==> config.mk <==
export PLATFORM = asap7
export DESIGN_NAME = compl_mul_round
export DESIGN_NICKNAME = d
export VERILOG_FILES = /design/src/rtl/compl_mul_round_pkg.sv /design/src/rtl/compl_mul_round_round_sat.sv /design/src/rtl/compl_mul_round.sv
export SDC_FILE = /design/constraint.sdc
export NUM_CORES = 2
export LEC_CHECK = 0
export ABC_AREA = 1
export BUFFER_PORTS_ARGS = -buffer_cell BUFx2_ASAP7_75t_R
export CORE_MARGIN = 1.2
export CORE_UTILIZATION = 46
export CORNER = TC
export DETAILED_ROUTE_END_ITERATION = 8
export GPL_TIMING_DRIVEN = 0
export PLACE_DENSITY = 0.66
export SLEW_MARGIN = 20
export SYNTH_ARGS = -nofsm -noshare
export SYNTH_HDL_FRONTEND = slang
export SYNTH_SLANG_ARGS = --single-unit
==> constraint.sdc <==
# times in ps, capacitances in fF
create_clock -name clk_i -period 940 [get_ports clk_i]
set_input_delay 47 -clock clk_i [delete_from_list [all_inputs] [get_ports clk_i]]
set_output_delay 47 -clock clk_i [all_outputs]
set_load 0.5 [all_outputs]
==> src/rtl/compl_mul_round_pkg.sv <==
// Shared widths and component types for the complex multiply-round datapath.
package compl_mul_round_pkg;

    localparam int IN_W_DEF   = 18;
    localparam int FRAC_W_DEF = 16;
    localparam int OUT_W_DEF  = 19;
    // Two products summed: one extra bit over the full product width avoids overflow.
    localparam int SUM_W_DEF  = 2 * IN_W_DEF + 1;

    typedef logic signed [IN_W_DEF-1:0]  in_t;
    typedef logic signed [SUM_W_DEF-1:0] sum_t;
    typedef logic signed [OUT_W_DEF-1:0] out_t;

endpackage

==> src/rtl/compl_mul_round_round_sat.sv <==
// Round-half-up by FRAC_W bits, then saturate (COMPL_MUL_ROUND_SAT_EN) or wrap to OUT_W.
module round_sat
    import compl_mul_round_pkg::*;
#(
    parameter int SUM_W  = SUM_W_DEF,
    parameter int FRAC_W = FRAC_W_DEF,
    parameter int OUT_W  = OUT_W_DEF
) (
    input  logic [SUM_W-1:0] sum,
    output logic [OUT_W-1:0] result
);

    localparam int EXT_W = SUM_W + 1;
    localparam int RND_W = EXT_W - FRAC_W;
    localparam logic [EXT_W-1:0] HALF = EXT_W'(1) << (FRAC_W - 1);

    logic [EXT_W-1:0] biased;
    logic [RND_W-1:0] rounded;

    // Sign-extend by one bit so the rounding offset can never overflow; taking the
    // upper bits is then an exact arithmetic shift right.
    assign biased  = {sum[SUM_W-1], sum} + HALF;
    assign rounded = biased[EXT_W-1:FRAC_W];

    generate
        if (RND_W > OUT_W) begin : g_narrow
`ifdef COMPL_MUL_ROUND_SAT_EN
            logic [RND_W-OUT_W:0] top_bits;
            logic                 fits;

            assign top_bits = rounded[RND_W-1:OUT_W-1];
            assign fits     = (&top_bits) | (~|top_bits);

            always_comb begin
                if (fits) begin
                    result = rounded[OUT_W-1:0];
                end else if (rounded[RND_W-1]) begin
                    result = {1'b1, {(OUT_W-1){1'b0}}};
                end else begin
                    result = {1'b0, {(OUT_W-1){1'b1}}};
                end
            end
`else
            assign result = rounded[OUT_W-1:0];
`endif
        end else begin : g_wide
            assign result = {{(OUT_W-RND_W){rounded[RND_W-1]}}, rounded};
        end
    endgenerate

endmodule

==> src/rtl/compl_mul_round.sv <==
// Registered complex multiply (a * b, b in Q1.FRAC_W) with rounding; saturation is
// selected by COMPL_MUL_ROUND_SAT_EN, otherwise results wrap to OUT_W bits.
module compl_mul_round
    import compl_mul_round_pkg::*;
#(
    parameter int IN_W   = IN_W_DEF,
    parameter int FRAC_W = FRAC_W_DEF,
    parameter int OUT_W  = OUT_W_DEF
) (
    input  logic                    clk_i,
    input  logic                    srst_i,
    input  logic signed [IN_W-1:0]  data_a_i_i,
    input  logic signed [IN_W-1:0]  data_a_q_i,
    input  logic signed [IN_W-1:0]  data_b_i_i,
    input  logic signed [IN_W-1:0]  data_b_q_i,
    output logic signed [OUT_W-1:0] data_i_o,
    output logic signed [OUT_W-1:0] data_q_o
);

    localparam int PROD_W = 2 * IN_W;
    localparam int SUM_W  = PROD_W + 1;

    logic signed [PROD_W-1:0] prod_ii, prod_qq, prod_iq, prod_qi;
    logic signed [SUM_W-1:0]  sum_re, sum_im;
    logic        [OUT_W-1:0]  rnd_re, rnd_im;

    assign prod_ii = data_a_i_i * data_b_i_i;
    assign prod_qq = data_a_q_i * data_b_q_i;
    assign prod_iq = data_a_i_i * data_b_q_i;
    assign prod_qi = data_a_q_i * data_b_i_i;

    assign sum_re = SUM_W'(prod_ii) - SUM_W'(prod_qq);
    assign sum_im = SUM_W'(prod_iq) + SUM_W'(prod_qi);

    round_sat #(
        .SUM_W  (SUM_W),
        .FRAC_W (FRAC_W),
        .OUT_W  (OUT_W)
    ) u_round_re (
        .sum    (sum_re),
        .result (rnd_re)
    );

    round_sat #(
        .SUM_W  (SUM_W),
        .FRAC_W (FRAC_W),
        .OUT_W  (OUT_W)
    ) u_round_im (
        .sum    (sum_im),
        .result (rnd_im)
    );

    always_ff @(posedge clk_i or posedge srst_i) begin
        if (srst_i) begin
            data_i_o <= '0;
            data_q_o <= '0;
        end else begin
            data_i_o <= rnd_re;
            data_q_o <= rnd_im;
        end
    end

endmodule

-- Word-level counts from Yosys, hierarchy flattened
Index checks and enable logic that the tools add are counted.
- flip-flop bits (word level): 38
- $add $sub $neg: 4
- multipliers: 4
- operator list (kind ; number):
    18-bit by 18-bit multiplier with 35-bit output ; 4
    35-bit by 17-bit adder with 35-bit output (second input constant) ; 2
    35-bit adder ; 1
    35-bit subtractor ; 1

-- Depth between registers and ports, before layout
- depth after elaboration: 3
- gate-level depth with buffers: 31

-- Cells and area by module
A second synthesis with hierarchy kept.
- cell total of the unflattened synthesis: 6954
- area total of the unflattened synthesis: 718.954 um^2
- by module, submodules not included (module ; instances ; cells an instance ; area each (um^2)):
    compl_mul_round ; 1 ; 6788 ; 700.788
    round_sat ; 2 ; 83 ; 9.083

-- Least setup slack after synthesis
No wires, ideal clock.
- kind: input -> register
- start point: input data_a_q_i[17]
- end point: register data_q_o[17]
- library setup time: 18.9 ps
- data arrival time: 972.1 ps
- data required time: 921.1 ps
- slack: -50.9 ps
- stages on the path: 23
- path buffers: 3
- cells stage by stage: BUFx6f > BUFx3 > BUFx2 > AND2x2 > XOR2x2 > AO22x1 > FAx1 > FAx1 > FAx1 > INVx1 > FAx1 > INVx1 > FAx1 > INVx1 > FAx1 > INVx1 > FAx1 > XOR2x2 > INVx1 > OR3x1 > OA211x2 > OAI21x1 > XOR2x2
- word-level cells in the longest chain between the ends: 3
- ends and longest elaborated chain (element ; line ; RTL):
    from (decl) ; compl_mul_round.sv:13 ; input logic signed [IN_W-1:0] data_a_q_i,
    18-bit by 18-bit multiplier with 35-bit output ; compl_mul_round.sv:30 ; assign prod_qi = data_a_q_i * data_b_i_i;
    35-bit adder ; compl_mul_round.sv:33 ; assign sum_im = SUM_W'(prod_iq) + SUM_W'(prod_qi);
    35-bit by 17-bit adder with 35-bit output ; compl_mul_round_round_sat.sv:22 ; assign biased = {sum[SUM_W-1], sum} + HALF;
    named net rnd_im[17] ; compl_mul_round.sv:25 ; logic [OUT_W-1:0] rnd_re, rnd_im;
    to (signal assigned) ; compl_mul_round.sv:59 ; data_q_o <= rnd_im;
    to (decl) ; compl_mul_round.sv:17 ; output logic signed [OUT_W-1:0] data_q_o
The timed path passes the listed nets, and every way through them passes these cells.

-- Worst setup path after layout
- start point: input data_a_i_i[11]
- end point: register data_i_o[15]
- word-level cells in the longest chain between the ends: 3
- ends and longest elaborated chain (element ; line ; RTL):
    from (decl) ; compl_mul_round.sv:12 ; input logic signed [IN_W-1:0] data_a_i_i,
    18-bit by 18-bit multiplier with 35-bit output ; compl_mul_round.sv:27 ; assign prod_ii = data_a_i_i * data_b_i_i;
    35-bit subtractor ; compl_mul_round.sv:32 ; assign sum_re = SUM_W'(prod_ii) - SUM_W'(prod_qq);
    35-bit by 17-bit adder with 35-bit output ; compl_mul_round_round_sat.sv:22 ;
    named net rnd_re[15] ; compl_mul_round.sv:25 ;
    to (signal assigned) ; compl_mul_round.sv:58 ; data_i_o <= rnd_re;
    to (decl) ; compl_mul_round.sv:16 ; output logic signed [OUT_W-1:0] data_i_o,
The timed path passes the listed nets, and every way through them passes these cells.

==> results.md <==
- Area contributors post-synth: FAx1 (38%), INVx1 (14%), AND2x2 (12%)
- Clock slew at reported path FFs: 22 ps
- Drt drc: 0
- Worst Tran Pin Value: about 150 ps
- Worst Path Buf+Inv: 10
- Die area: 0.00167 mm2
- Clock sink count: 38
- Share of cells above drive strength 1: between 30% and 40%
- Die width: around 41 um
- Routed Antenna Nets: 0
- DP HPWL: ~17,000 um
- Mapped Area: around 680 um2
- Startpoint Class: input port
- Initial core utilization: 46.3%
- Synth Register Bits: 38
- Pre-Repair DR Iteration Count: 4
- Period utilization: 98.8%
- Drt total wl: between 20,000 and 25,000 um
- Leading cell types in the layout, fill and taps excluded: INVx1 (2,232), FAx1 (1,261), AND2x2 (935)
- Overall Global Routing Usage: 14.6%
- Multi-input gate area: 550 um2
- Final Critical Period: 929 ps
- Compound-Gate Fraction of Synth Area: 5.10%
- Share of the synthesized area in the top cell type: a little under two fifths
- Storage cell area: 14.4 um2
- DR iter-0 viols: 853
- CP max-delay cell: FAx1
- Most common cell after layout, fill and taps aside: INVx1
- ANT cells: 0
- Clock root buffer: BUFx8
- Status: completed
- Post-synthesis adder-cell area fraction: 38.1%
- Total grt overflow: 0
- Area Overhead vs Synth: 8.95%
- M4 wire length: 4040 um
- Combinational family with the most area after synthesis: adder cells
- Fillers: 8,056
- Simple-gate share of the synthesized area: 22.9%
- Routed length on M3: 9780 um
- Total number of vias: 50,900
- # setup viols final: 0
- Most frequent CP cell: FAx1
- Hold crit path type: in -> async
- Synth warn: 1
- Worst Path Required: 980 ps
- Worst setup EP type: register
- WL M2: 5360 um
- Inserted Clock Buffers: 5
- Num rows: 142
- CTS hold repair buffers: 0
- Worst path arrival time: approximately 970 ps
- XOR/XNOR Fraction of Synth Area: 13.9%
- Cells after Synth: around 6,600
- First-pass GRT wire length: 29,200 um
- Slew margin rel.: a little over 50%
- DR vias/cell: roughly 7.0
- H-tree Lvls: 2
- Core Area: 0.00147 mm2
- # Max-Cap Violations: 0
- PortBufs: 90
- Routability Congestion: 0.716
- Slew Limit Fails: 0
- Synth area leader: FAx1
- Post-synthesis sequential area ratio: 2.11%
- Chip Height: 40.9 um
- Largest net degree at the start of global routing: 28
- Fin. Hold Viols: 0
- Vias in the first global route: ~48,000
- Largest stage delay on the critical path: 72 ps
- Fmax: roughly 1.1 GHz
- CTS tree: built
- Fin Setup TNS: 0 ps
- Setup CP Type: in -> reg
- Library cells used by synthesis: slightly above 40
- Delay-heaviest family, CP: adder cells
- Routed WL per cell: 2.74 um
- Syn Area/Cell: 0.104 um2
- Critical Path Fanout Max: 10
- RSZ-0062 raised after global routing: yes
- Ports: around 110
- Clock Tree Buf Depth: 2
- Nets: about 8,300
==> repair_timing <==
item | in CTS | in global routing
setup buffers | 88 | 173
resized for setup | 219 | 414
pin swaps | 175 | 380
cloned | 0 | 10
setup endpoints to repair | 38 | 33
==> area by class of cell <==
class,instances,area share (%)
clock buffer,7,0.173
inverter,2252,13.3
multi-input combinational,3981,73.9
sequential,38,1.94
buffer,253,4.71
timing repair buffer,362,4.34
tie,38,0.224
tap,356,1.40
==> logic make-up (layout without fill, tap and decap cells) <==
kind of cell,count (synthesis),after routing
buf+inv,2554,2874
simple gates,1774,1774
fa+ha+maj,1282,1282
xor+xnor,592,592
compound gates,333,333
flops,38,38
other cells,1,38
==> final timing paths <==
check	from	endpoint	cells past startpoint	slack, ps
worst max-delay path	data_a_i_i[11]	data_i_o[15]	26	11
worst min-delay path	srst_i	data_i_o[16]	2	7
max in group asynchronous	srst_i	data_q_o[7]	3	837
min in group clk_i	data_a_i_i[0]	data_i_o[0]	10	168
==> layer usage <==
| metal | global-route usage (%) | part of all wire, % |
|---|---|---|
| M7 | 0 | 0 |
| M3 | 29.3 | 49 |
| M6 | 0.122 | 0.64 |
| M4 | 7.65 | 20 |
| M2 | 31.6 | 27 |
| M5 | 2.96 | 3.5 |
==> through the flow <==
| stage | hold slack [ps] | util [%] | setup WS, ps | instances | cell area (um2) |
|---|---|---|---|---|---|
| after floorplan | 101 | - | -0.858 | 6611 | 684 |
| after global placement | 122 | 47.6 | -223 | 7057 | 701 |
| after detailed placement | 72.2 | 47.6 | -216 | 7058 | 702 |
| after CTS | 7.03 | 48.4 | -2.98 | 7126 | 714 |
| after global routing | 8.16 | 50.4 | -10.5 | 7287 | 744 |
| final | 7.27 | 50.4 | 11.4 | 7287 | 744 |
==> state kept, by name (all words and copies together) (netlist names) <==
signal / count
data_q_o: 19
data_i_o: 19
==> synthesized netlist by cell type (all sizes together) <==
master,count
BUF,302
NAND3,2
AND4,3
AO32,60
AOI221,4
OR3,29
XOR2,519
OR2,11
AOI21,38
AND2,965
NOR2,237
TIEHI,1
MAJ,21
XNOR2,73
AO221,4
DFFASRHQN,38
NAND2,486
AND3,38
OAI21,36
OR4,1
AO21,147
AOI211,1
AO22,9
INV,2252
AOI22,2
OA21,30
NOR3,2
FA,1261
OA211,2
Power is not shown: default switching activity piles up to over one toggle a cycle in this logic, so the estimate is an artifact.
